$ cat config.mk
export PLATFORM = asap7
export DESIGN_NAME = median_window_ctrl
export DESIGN_NICKNAME = d
export VERILOG_FILES = /design/src/rtl/median_window_ctrl.sv
export SDC_FILE = /design/constraint.sdc
export NUM_CORES = 1
export LEC_CHECK = 0
export ABC_AREA = 0
export BUFFER_PORTS_ARGS = -buffer_cell BUFx2_ASAP7_75t_R
export CAP_MARGIN = 15
export CORE_MARGIN = 1
export CORE_UTILIZATION = 48
export CORNER = WC
export CTS_CLUSTER_SIZE = 25
export DETAILED_ROUTE_END_ITERATION = 16
export GPL_ROUTABILITY_DRIVEN = 0
export HOLD_SLACK_MARGIN = 6.0
export PLACE_DENSITY = 0.79
export SYNTH_ARGS = -nofsm -noshare
export SYNTH_HDL_FRONTEND = slang
export SYNTH_SLANG_ARGS = --single-unit
$ cat constraint.sdc
# times in ps, capacitances in fF
create_clock -name clk -period 1950 [get_ports clk]
set_input_delay 195 -clock clk [delete_from_list [all_inputs] [get_ports clk]]
set_output_delay 195 -clock clk [all_outputs]
set_load 10 [all_outputs]
$ cat src/rtl/median_window_ctrl.sv
// Sliding-window controller for an external, purely combinational N-input median sorting network.
// Define MEDIAN_MINMAX_EN to add registered window minimum/maximum outputs (out_min/out_max).
module median_window_ctrl #(
  parameter int unsigned WIDTH = 32,
  parameter int unsigned N     = 11,
  parameter int unsigned CNT_W = 16
) (
  input  logic               clk,
  input  logic               rst,
  input  logic               flush,
  input  logic               in_valid,
  output logic               in_ready,
  input  logic [WIDTH-1:0]   in_data,
  output logic [N*WIDTH-1:0] net_data,
  input  logic [N*WIDTH-1:0] net_sort,
  output logic               out_valid,
  input  logic               out_ready,
  output logic [WIDTH-1:0]   out_data,
`ifdef MEDIAN_MINMAX_EN
  output logic [WIDTH-1:0]   out_min,
  output logic [WIDTH-1:0]   out_max,
`endif
  output logic [CNT_W-1:0]   result_cnt
);

  localparam int unsigned       FILL_W    = $clog2(N + 1);
  localparam int unsigned       MID       = N / 2;
  localparam logic [FILL_W-1:0] FILL_LAST = FILL_W'(N - 1);
  localparam logic [FILL_W-1:0] FILL_FULL = FILL_W'(N);

  typedef enum logic [1:0] {
    S_FILL,
    S_EVAL,
    S_HOLD,
    S_RUN
  } state_t;

  state_t             state_q, state_d;
  logic [FILL_W-1:0]  fill_q, fill_d;
  logic [N*WIDTH-1:0] win_q, win_d;
  logic               out_valid_q, out_valid_d;
  logic [WIDTH-1:0]   out_data_q, out_data_d;
  logic [CNT_W-1:0]   cnt_q, cnt_d;
  logic               accept;
`ifdef MEDIAN_MINMAX_EN
  logic [WIDTH-1:0]   min_q, min_d;
  logic [WIDTH-1:0]   max_q, max_d;
`endif

  // Only the slots captured below are consumed; the rest of the network output is don't-care.
  logic unused_sort_bits;
  assign unused_sort_bits = ^net_sort;

  always_comb begin
    in_ready = 1'b0;
    unique case (state_q)
      S_FILL:  in_ready = 1'b1;
      S_RUN:   in_ready = 1'b1;
      S_EVAL:  in_ready = 1'b0;
      S_HOLD:  in_ready = out_ready;
      default: in_ready = 1'b0;
    endcase
    if (flush) in_ready = 1'b0;
  end

  assign accept = in_valid && in_ready;

  always_comb begin
    state_d     = state_q;
    fill_d      = fill_q;
    win_d       = win_q;
    out_valid_d = out_valid_q;
    out_data_d  = out_data_q;
    cnt_d       = cnt_q;
`ifdef MEDIAN_MINMAX_EN
    min_d       = min_q;
    max_d       = max_q;
`endif

    if (accept) win_d = {win_q[(N-1)*WIDTH-1:0], in_data};

    unique case (state_q)
      S_FILL: begin
        if (accept) begin
          if (fill_q == FILL_LAST) begin
            fill_d  = FILL_FULL;
            state_d = S_EVAL;
          end else begin
            fill_d = fill_q + 1'b1;
          end
        end
      end
      S_EVAL: begin
        out_data_d  = net_sort[MID*WIDTH +: WIDTH];
`ifdef MEDIAN_MINMAX_EN
        min_d       = net_sort[0 +: WIDTH];
        max_d       = net_sort[(N-1)*WIDTH +: WIDTH];
`endif
        out_valid_d = 1'b1;
        cnt_d       = cnt_q + 1'b1;
        state_d     = S_HOLD;
      end
      S_HOLD: begin
        if (out_ready) begin
          out_valid_d = 1'b0;
          state_d     = in_valid ? S_EVAL : S_RUN;
        end
      end
      S_RUN: begin
        if (accept) state_d = S_EVAL;
      end
      default: state_d = S_FILL;
    endcase

    // Flush clears the window and any pending result but keeps the last result and the count.
    if (flush) begin
      state_d     = S_FILL;
      fill_d      = '0;
      win_d       = '0;
      out_valid_d = 1'b0;
    end
  end

  always_ff @(posedge clk or posedge rst) begin
    if (rst) begin
      state_q     <= S_FILL;
      fill_q      <= '0;
      win_q       <= '0;
      out_valid_q <= 1'b0;
      out_data_q  <= '0;
      cnt_q       <= '0;
`ifdef MEDIAN_MINMAX_EN
      min_q       <= '0;
      max_q       <= '0;
`endif
    end else begin
      state_q     <= state_d;
      fill_q      <= fill_d;
      win_q       <= win_d;
      out_valid_q <= out_valid_d;
      out_data_q  <= out_data_d;
      cnt_q       <= cnt_d;
`ifdef MEDIAN_MINMAX_EN
      min_q       <= min_d;
      max_q       <= max_d;
`endif
    end
  end

  assign net_data   = win_q;
  assign out_valid  = out_valid_q;
  assign out_data   = out_data_q;
  assign result_cnt = cnt_q;
`ifdef MEDIAN_MINMAX_EN
  assign out_min    = min_q;
  assign out_max    = max_q;
`endif

endmodule

== Yosys cells after proc, flatten, opt, wreduce, memory -nomap -nowiden ==
Index checks and enable logic that the tools add are counted.

* Add/sub/neg operators: 2
* Equality and inequality tests: 8
* Multiplexer cells: 18
* Reductions and logical operators: 9

{| class="wikitable"
|+ Operators with widths
! operator !! number
|-
| 352-bit 2-to-1 mux || 2
|-
| 16-bit by 1-bit adder with 16-bit output, second input constant || 1
|-
| 4-bit 2-to-1 mux || 4
|-
| 2-bit 2-to-1 mux || 6
|-
| 3-bit != test, second input constant || 4
|-
| 2-bit case mux with 4 select lines || 1
|-
| 4-bit by 1-bit adder with 4-bit output, second input constant || 1
|-
| 2-bit == test, second input constant || 2
|-
| 4-bit == test, second input constant || 1
|-
| 2-bit AND reduction || 2
|-
| 4-bit AND reduction || 1
|-
| 2-bit nonzero test || 2
|-
| 1-bit 2-to-1 mux || 3
|-
| 1-bit case mux with 3 select lines || 1
|-
| 3-bit nonzero test || 1
|-
| 2-bit by 1-bit == test with 1-bit output, second input constant || 1
|-
| 2-bit zero test || 1
|-
| 1-bit case mux with 2 select lines || 1
|-
| 2-bit OR reduction || 1
|-
| 1-bit logical AND || 1
|}

* Register bits after elaboration: 407
* Input port bits: 389
* Output and inout bits: 402
* Logic and storage cells: 43

== Longest topological paths before layout ==
Gate-level depths: netlist of run 1.

* Depth after elaboration: 8
* Depth in mapped cells: 9
* Gate-level depth less buffers: 4

== Worst setup path after synthesis of run 1 ==
OpenSTA, ideal clock, no wires.

* Path kind: input -> output
* Start point: input out_ready
* End point: output in_ready
* Arrival time: 447.1 ps
* Data required time: 1755.0 ps
* Path slack: 1307.9 ps
* Stages on the path: 5
* Path buffers: 3
* Cells stage by stage: OR3x2 > BUFx6f > BUFx12f > BUFx2 > AND3x1

* Longest elaborated chain between the ends: 2

{| class="wikitable"
|+ RTL lines
! what !! line !! RTL
|-
| from (decl) || 17 || <nowiki>input logic out_ready,</nowiki>
|-
| 1-bit case mux with 3 select lines || 56 || <nowiki>unique case (state_q)</nowiki>
|-
| 1-bit 2-to-1 mux || 63 || <nowiki>if (flush) in_ready = 1'b0;</nowiki>
|-
| to (decl) || 12 || <nowiki>output logic in_ready,</nowiki>
|}

Every way passes these cells.

== Final worst setup path of run 1 ==
* Start point: register state_q[0]
* End point: register win_q[94], in the netlist net_data[94]

* Longest elaborated chain between the ends: 6
* Elaborated cells between the ends (all ways): 9
* Those cells by class: 3 x eq/ne; 2 x mux; 4 x reduce/logical

{| class="wikitable"
|+ RTL lines
! what !! line !! RTL
|-
| from (decl) || 38 || <nowiki>state_t state_q, state_d;</nowiki>
|-
| from (signal assigned) || 137 || <nowiki>state_q <= state_d;</nowiki>
|-
| 2-bit == test / 2-bit zero test (equally long branches) || 56 ||
|-
| 2-bit OR reduction (no line) || n/a ||
|-
| 1-bit case mux with 3 select lines * || 56 ||
|-
| 1-bit 2-to-1 mux * || 63 ||
|-
| 1-bit logical AND * || 66 || <nowiki>assign accept = in_valid && in_ready;</nowiki>
|-
| 2-bit nonzero test (no line) * || n/a ||
|-
| to (signal assigned) || 139 || <nowiki>win_q <= win_d;</nowiki>
|-
| to (decl) || 40 || <nowiki>logic [N*WIDTH-1:0] win_q, win_d;</nowiki>
|}

Every way passes the cells marked *; elsewhere a longest branch is shown, timed or not.
A chain may end at the register's enable or synchronous reset.

==> impl_metrics.py, run 1 <==
metrics = {
    "power_and_ir_drop": {
        "total_power_mw": 0.438,
        "leakagePower_nw": 3280,
        "ir_drop_mv": 0.595,
        "power_density_nw_per_um2": 1330,
    },
    "critical_path": {
        "cp_common_cell": "BUFx5",
        "critPathTopFamily": "buffers and inverters",
        "cp_data_arrival_time_ps": 1091,
        "path_buf_inv": 3,
        "end_kind": "register",
        "cp_max_fo": 94,
        "max_stage_delay_ps": 142,
        "cp.required_ps": 2048,
        "cpMaxStageDelayCell": "BUFx5",
        "start_kind": "register",
        "worstSetupPathType": "register to register",
        "worstPathCellList": "INVx4 > OR3x2 > NAND2x2 > BUFx5 > BUFx5 > OA211x2",
    },
    "detailed_routing": {
        "drc": 0,
        "finalWirelength_mm": 7.56,
        "drt_iter0_markers": 598,
        "ant_nets": 0,
        "via_count": 21300,
        "vias_per_cell": 7.46,
        "wire_per_inst_um": 2.65,
        "first_pass_iters": 4,
    },
    "logic_synthesis": {
        "synth_area_leader_cell": "DFFASRHQNx1",
        "synth.distinct_cells": 28,
        "synth.most_common_cell": "DFFASRHQNx1",
        "syn-instance-count": 2166,
        "synth_top_flop_cell": "DFFASRHQNx1",
        "yosys-top-cells-area": "DFFASRHQNx1, OA211x2, AO21x1",
        "ys_warn_count": 1,
        "synth_common_cells": "DFFASRHQNx1, INVx1, AO21x1",
        "syn-cell-area_um2": 316,
        "ys_seq_area_frac": 0.488,
        "yosysTopAreaCellShare": 0.488,
        "ys_ff_latch": 407,
        "async_reset_ff_frac": 1.00,
        "syn-mean-instance-area_um2": 0.146,
    },
    "sta": {
        "skew_ps": 16.2,
        "fin_crit_sh": 0.510,
        "setup-violations-final": 0,
        "final-max-slew-violation-count": 0,
        "rsz0062_at_grt": "no",
        "worstMarginPinSlew_ps": 306,
        "final.min_clock_period_ps": 994,
        "final.setup.worst_slack_ps": 956,
        "setup-tns-final_ps": 0,
        "relSlewSlack": 0.0424,
        "clock.fmax_mhz": 1010,
        "final_hold_viol_count": 0,
    },
    "clock_tree": {
        "numCtsBuffers": 24,
        "cts.sinks": 407,
        "ctsResizeCount": 0,
        "htreeDepth": 1,
        "worstSkewPairLatency_ps": 139,
        "postCtsHoldBufs": 0,
        "root_buffer": "BUFx8",
        "cts_setup_buffers": 0,
        "clockBufferDepth": 3,
        "clkSlewWorstSetupHoldPaths_ps": 25,
        "cts_tree": "done",
    },
    "floorplanning": {
        "dieArea_um2": 765,
        "ios": 791,
        "core-area_um2": 650,
        "rows": 94,
        "start_util": 0.487,
        "die_x_um": 27.7,
        "die-height_um": 27.7,
    },
    "grt": {
        "gr-total-overflow": 0,
        "grt_pass1_wl_mm": 11.1,
        "grt_usage": 0.114,
        "grt_pass1_vias": 18600,
        "grt_max_degree": 105,
    },
    "final_layout": {
        "utilization": 0.509,
        "fin_area_um2": 330,
        "finalNetCount": 2992,
        "diodes": 0,
        "n_fill_cell": 3082,
        "area_growth_syn_to_layout_pct": 4.51,
        "drive_gt1_frac": 0.352,
    },
    "placed_design": {
        "portBuffers": 470,
        "dpl_cell_area_um2": 321,
        "dp_slack_ps": 972,
        "dpl.hpwl_mm": 5.38,
    },
    "min_path": {
        "hp-class": "input pin to register",
    },
    "job": {
        "cap_violations": 0,
    },
    "run_status": {
        "outcome": "finished, final reports clean",
    },
}
## registers in the layout, indices dropped and copies added, names as in the netlist
name / count
state_q: 2
out_valid: 1
net_data: 352
result_cnt: 16
fill_q: 4
out_data: 32
## per-layer routing
metal / part of all wire / track usage / vias up / wire (um)
M1: - / - / 7220 / -
M2: 0.32 / 0.264 / 11700 / 2420
M3: 0.47 / 0.223 / 2073 / 3560
M4: 0.18 / 0.0553 / 266 / 1350
M5: 0.031 / 0.0193 / 4 / 236
M6: 0 / 0 / 0 / 0
M7: 0 / 0 / - / 0
## cell type report
| type | count | area, um2 | share of cell area |
|---|---|---|---|
| Inverter | 408 | 18.1 | 0.0549 |
| Clock inverter | 9 | 0.860 | 0.00260 |
| Clock buffer | 33 | 8.70 | 0.0263 |
| Tie cell | 407 | 17.8 | 0.0539 |
| Timing Repair Buffer | 495 | 36.8 | 0.111 |
| Sequential cell | 407 | 154 | 0.467 |
| Multi-Input combinational cell | 860 | 86.9 | 0.263 |
| Tap cell | 236 | 6.88 | 0.0208 |
## worst paths after layout
path,from,to,slack (ps),cells after the start
setup / recovery,state_q[0]$_DFFE_PP0P_,net_data[94]$_DFFE_PP0P_,956,6
hold / removal,net_sort[160],out_data[0]$_DFFE_PP0P_,88,2
setup reg to reg,state_q[0]$_DFFE_PP0P_,net_data[94]$_DFFE_PP0P_,956,6
hold reg to reg,net_data[196]$_DFFE_PP0P_,net_data[228]$_DFFE_PP0P_,110,2
max in group asynchronous,rst,net_data[173]$_DFFE_PP0P_,1432,4
min in group asynchronous,rst,net_data[4]$_DFFE_PP0P_,111,2
## metrics by stage
stage	hold WS, ps	cells
finish	88.2	2855
floorplan	109	2572
global route	78.2	2855
detailed placement	114	2813
global placement	114	2813
CTS	80.4	2855
## worst register-to-register path, stage by stage (launching register included)
cell and delay, ps:
DFFASRHQNx1 136, INVx4 77, OR3x2 134, NAND2x2 145, BUFx5 124, BUFx5 200, OA211x2 137
## cells by family (layout without fill, tap and decap cells)
| logic type | Yosys count | in the layout | share of synthesized area |
|---|---|---|---|
| and+or+nand+nor | 98 | 98 | 0.0283 |
| other | 1 | 407 | 0.000138 |
| buffers and inverters | 898 | 945 | 0.237 |
| xor gates and xnor gates | 17 | 17 | 0.00863 |
| DFF | 407 | 407 | 0.488 |
| AOI/OAI and AO/OA | 745 | 745 | 0.238 |
## cells in the final DEF (no fill, tap or decap), types with 2 or more instances in the layout
master	count
OA211x2	322
DFFASRHQNx1	407
XOR2x2	2
BUFx5	13
XNOR2x2	15
AND3x1	35
NOR2x1	33
AO21x1	385
OR4x1	6
OR3x1	8
INVx3	4
OR5x1	4
BUFx2	478
BUFx8	7
BUFx3	6
INVx11	2
TIEHIx1	407
INVx1	404
OA21x2	34
AND2x2	5
OAI21x1	3
BUFx16f	22
OR2x2	2
INVx4	5
## where the power goes
group	total (mW)	internal (mW)	switching, mW
Combinational	0.142	0.0417	0.0984
Clock	0.144	0.0751	0.0691
Sequential	0.152	0.146	0.00468
(Power assumes the default switching activity.)
==> run 2: changes to the inputs <==
==> constraint.sdc (replaced) <==
# times in ps, capacitances in fF
create_clock -name clk -period 814 [get_ports clk]
set_input_delay 81.4 -clock clk [delete_from_list [all_inputs] [get_ports clk]]
set_output_delay 81.4 -clock clk [all_outputs]
set_load 10 [all_outputs]
==> run 2 against run 1 <==
Effect of this change: utilization grew 1.3 points; largest power group unchanged; first-iteration DRC count increased by 17%; design area increased by 2.6%; critical endpoint is now in_ready.
==> impl_metrics.py, run 2 (synthesis gave the netlist of run 1 again) <==
metrics = {
    "run_status": {
        "outcome": "finished, final reports clean",
    },
    "detailed_routing": {
        "ant_nets": 0,
        "first_pass_iters": 4,
        "finalWirelength_mm": 7.68,
        "drc": 0,
        "via_count": 22000,
        "drt_iter0_markers": 699,
        "vias_per_cell": 7.40,
        "wire_per_inst_um": 2.59,
    },
    "sta": {
        "worstMarginPinSlew_ps": 302,
        "skew_ps": 17.4,
        "relSlewSlack": 0.0552,
        "final.min_clock_period_ps": 726,
        "rsz0062_at_grt": "no",
        "clock.fmax_mhz": 1380,
        "final-max-slew-violation-count": 0,
        "setup-tns-final_ps": 0,
        "final.setup.worst_slack_ps": 87.8,
        "final_hold_viol_count": 0,
        "fin_crit_sh": 0.892,
        "setup-violations-final": 0,
    },
    "critical_path": {
        "reg2reg_to": "net_data[141]$_DFFE_PP0P_",
        "path_buf_inv": 3,
        "reg2reg_depth": 5,
        "end_kind": "output port",
        "endpoint": "in_ready",
        "cp.required_ps": 733,
        "worstSetupPathType": "register to output port",
        "cpMaxStageDelayCell": "DFFASRHQNx1",
        "critPathTopFamily": "simple AND/OR/NAND/NOR gates",
        "cp_common_cell": "BUFx2",
        "max_stage_delay_ps": 137,
        "worstPathCellList": "INVx4 > BUFx2 > NAND2x1 > AND3x1 > BUFx2",
        "regToRegStartpoint": "state_q[0]$_DFFE_PP0P_",
        "cp_num_cells": 5,
        "cp_max_fo": 34,
        "crit_start": "state_q[0]$_DFFE_PP0P_",
        "cp_data_arrival_time_ps": 645,
        "reg2reg_slack_ps": 157,
        "start_kind": "register",
    },
    "job": {
        "cap_violations": 0,
    },
    "final_layout": {
        "finalNetCount": 3102,
        "register_area_um2": 154,
        "final_cell_mix": "BUFx2, DFFASRHQNx1, TIEHIx1",
        "largest_register_ffs": 352,
        "multi_input_area_um2": 86.9,
        "final_common_cell": "BUFx2",
        "n_fill_cell": 3019,
        "utilization": 0.522,
        "drive_gt1_frac": 0.379,
        "fin_cells": 2966,
        "area_growth_syn_to_layout_pct": 7.26,
        "diodes": 0,
    },
    "clock_tree": {
        "root_buffer": "BUFx8",
        "clkSlewWorstSetupHoldPaths_ps": 25,
        "cts_tree": "done",
        "htreeDepth": 1,
        "ctsResizeCount": 0,
        "cts.sinks": 407,
        "numCtsBuffers": 24,
        "clockBufferDepth": 3,
        "worstSkewPairLatency_ps": 139,
    },
    "grt": {
        "grt_pass1_wl_mm": 11.4,
        "gr-total-overflow": 0,
        "grt.busiest_layer": "M2",
        "grt_use_m4": 0.0534,
        "use_m3": 0.229,
        "grt_pass1_vias": 19200,
        "use_m2": 0.269,
        "grt_usage": 0.116,
        "grt_max_degree": 117,
    },
    "power_and_ir_drop": {
        "intPower_mw": 0.637,
        "swShare": 0.393,
        "switching_power_mw": 0.415,
        "clkPwrFrac": 0.329,
        "power_frac_seq": 0.343,
        "leakagePower_nw": 3400,
        "power_frac_comb": 0.328,
        "ir_drop_mv": 1.58,
        "power_density_nw_per_um2": 3110,
    },
    "floorplanning": {
        "die_x_um": 27.7,
        "ios": 791,
        "rows": 94,
        "die-height_um": 27.7,
        "core-area_um2": 650,
        "start_util": 0.487,
        "dieArea_um2": 765,
    },
    "placed_design": {
        "dp_slack_ps": 179,
        "dp.cells": 2824,
        "dpl.hpwl_mm": 5.48,
        "portBuffers": 470,
    },
    "min_path": {
        "hp-class": "input pin to register",
    },
}
## run 2: changes by cell type in the layout (fill, tap and decap cells not counted), sizes merged
cell     delta
CKINVDC     +1
INV         -1
BUF       +111
## run 2: how the worst min path moves through the flow
| stage | startpoint | to | slack, ps | cells after the start |
|---|---|---|---|---|
| 2_1_floorplan | net_sort[189] | out_data[29]$_DFFE_PP0P_ | 96 | 1 |
| 3_3_place_gp | fill_q[1]$_DFFE_PP0P_ | fill_q[1]$_DFFE_PP0P_ | 113 | 2 |
| 3_5_place_dp | net_data[22]$_DFFE_PP0P_ | net_data[22]$_DFFE_PP0P_ | 115 | 2 |
| 4_1_cts | in_data[2] | net_data[2]$_DFFE_PP0P_ | 8 | 4 |
| 5_1_grt | in_data[2] | net_data[2]$_DFFE_PP0P_ | 8 | 4 |
| 6_report | in_data[8] | net_data[8]$_DFFE_PP0P_ | 14 | 4 |
## run 2: cell type report
type                            count  area share
Tap cell                          236      0.0203
Timing Repair Buffer              605       0.133
Clock buffer                       34      0.0260
Multi-Input combinational cell    860       0.256
Inverter                          408      0.0537
Sequential cell                   407       0.455
Tie cell                          407      0.0525
Clock inverter                      9     0.00292
## run 2: tightest hold or removal path, delay by kind of cell
family	cells	cell delay [ps]
buffers and inverters	2	49
AO/OA/AOI/OAI	1	26
AND/OR/NAND/NOR	1	21
## run 2: power by group through the flow
stage	sequential, mW	clock [mW]	combinational [mW]
after global placement	0.368	0	0.335
final	0.362	0.347	0.346
after detailed placement	0.369	0	0.337
after floorplan	0.368	0	0.327
after global routing	0.363	0.362	0.357
after CTS	0.362	0.349	0.345
## run 2: what timing repair did
| item | in CTS | in global routing |
|---|---|---|
| setup buffers | 0 | 0 |
| hold buffers | 99 | 0 |
| hold endpoints to repair | 131 | 0 |
## run 2: through the flow
step                      hold slack, ps  total power, mW  area, um2
after floorplan                     96.2            0.696        334
after global placement               113            0.703        322
after detailed placement             115            0.706        322
after CTS                           8.02             1.06        339
after global routing                7.74             1.08        339
final                               14.0             1.06        339
## run 2: layer usage
metal | up-vias | wire, um
M7 | - | 0
M6 | 0 | 4
M5 | 4 | 244
M4 | 308 | 1380
M3 | 2235 | 3640
M2 | 12000 | 2420
M1 | 7441 | -
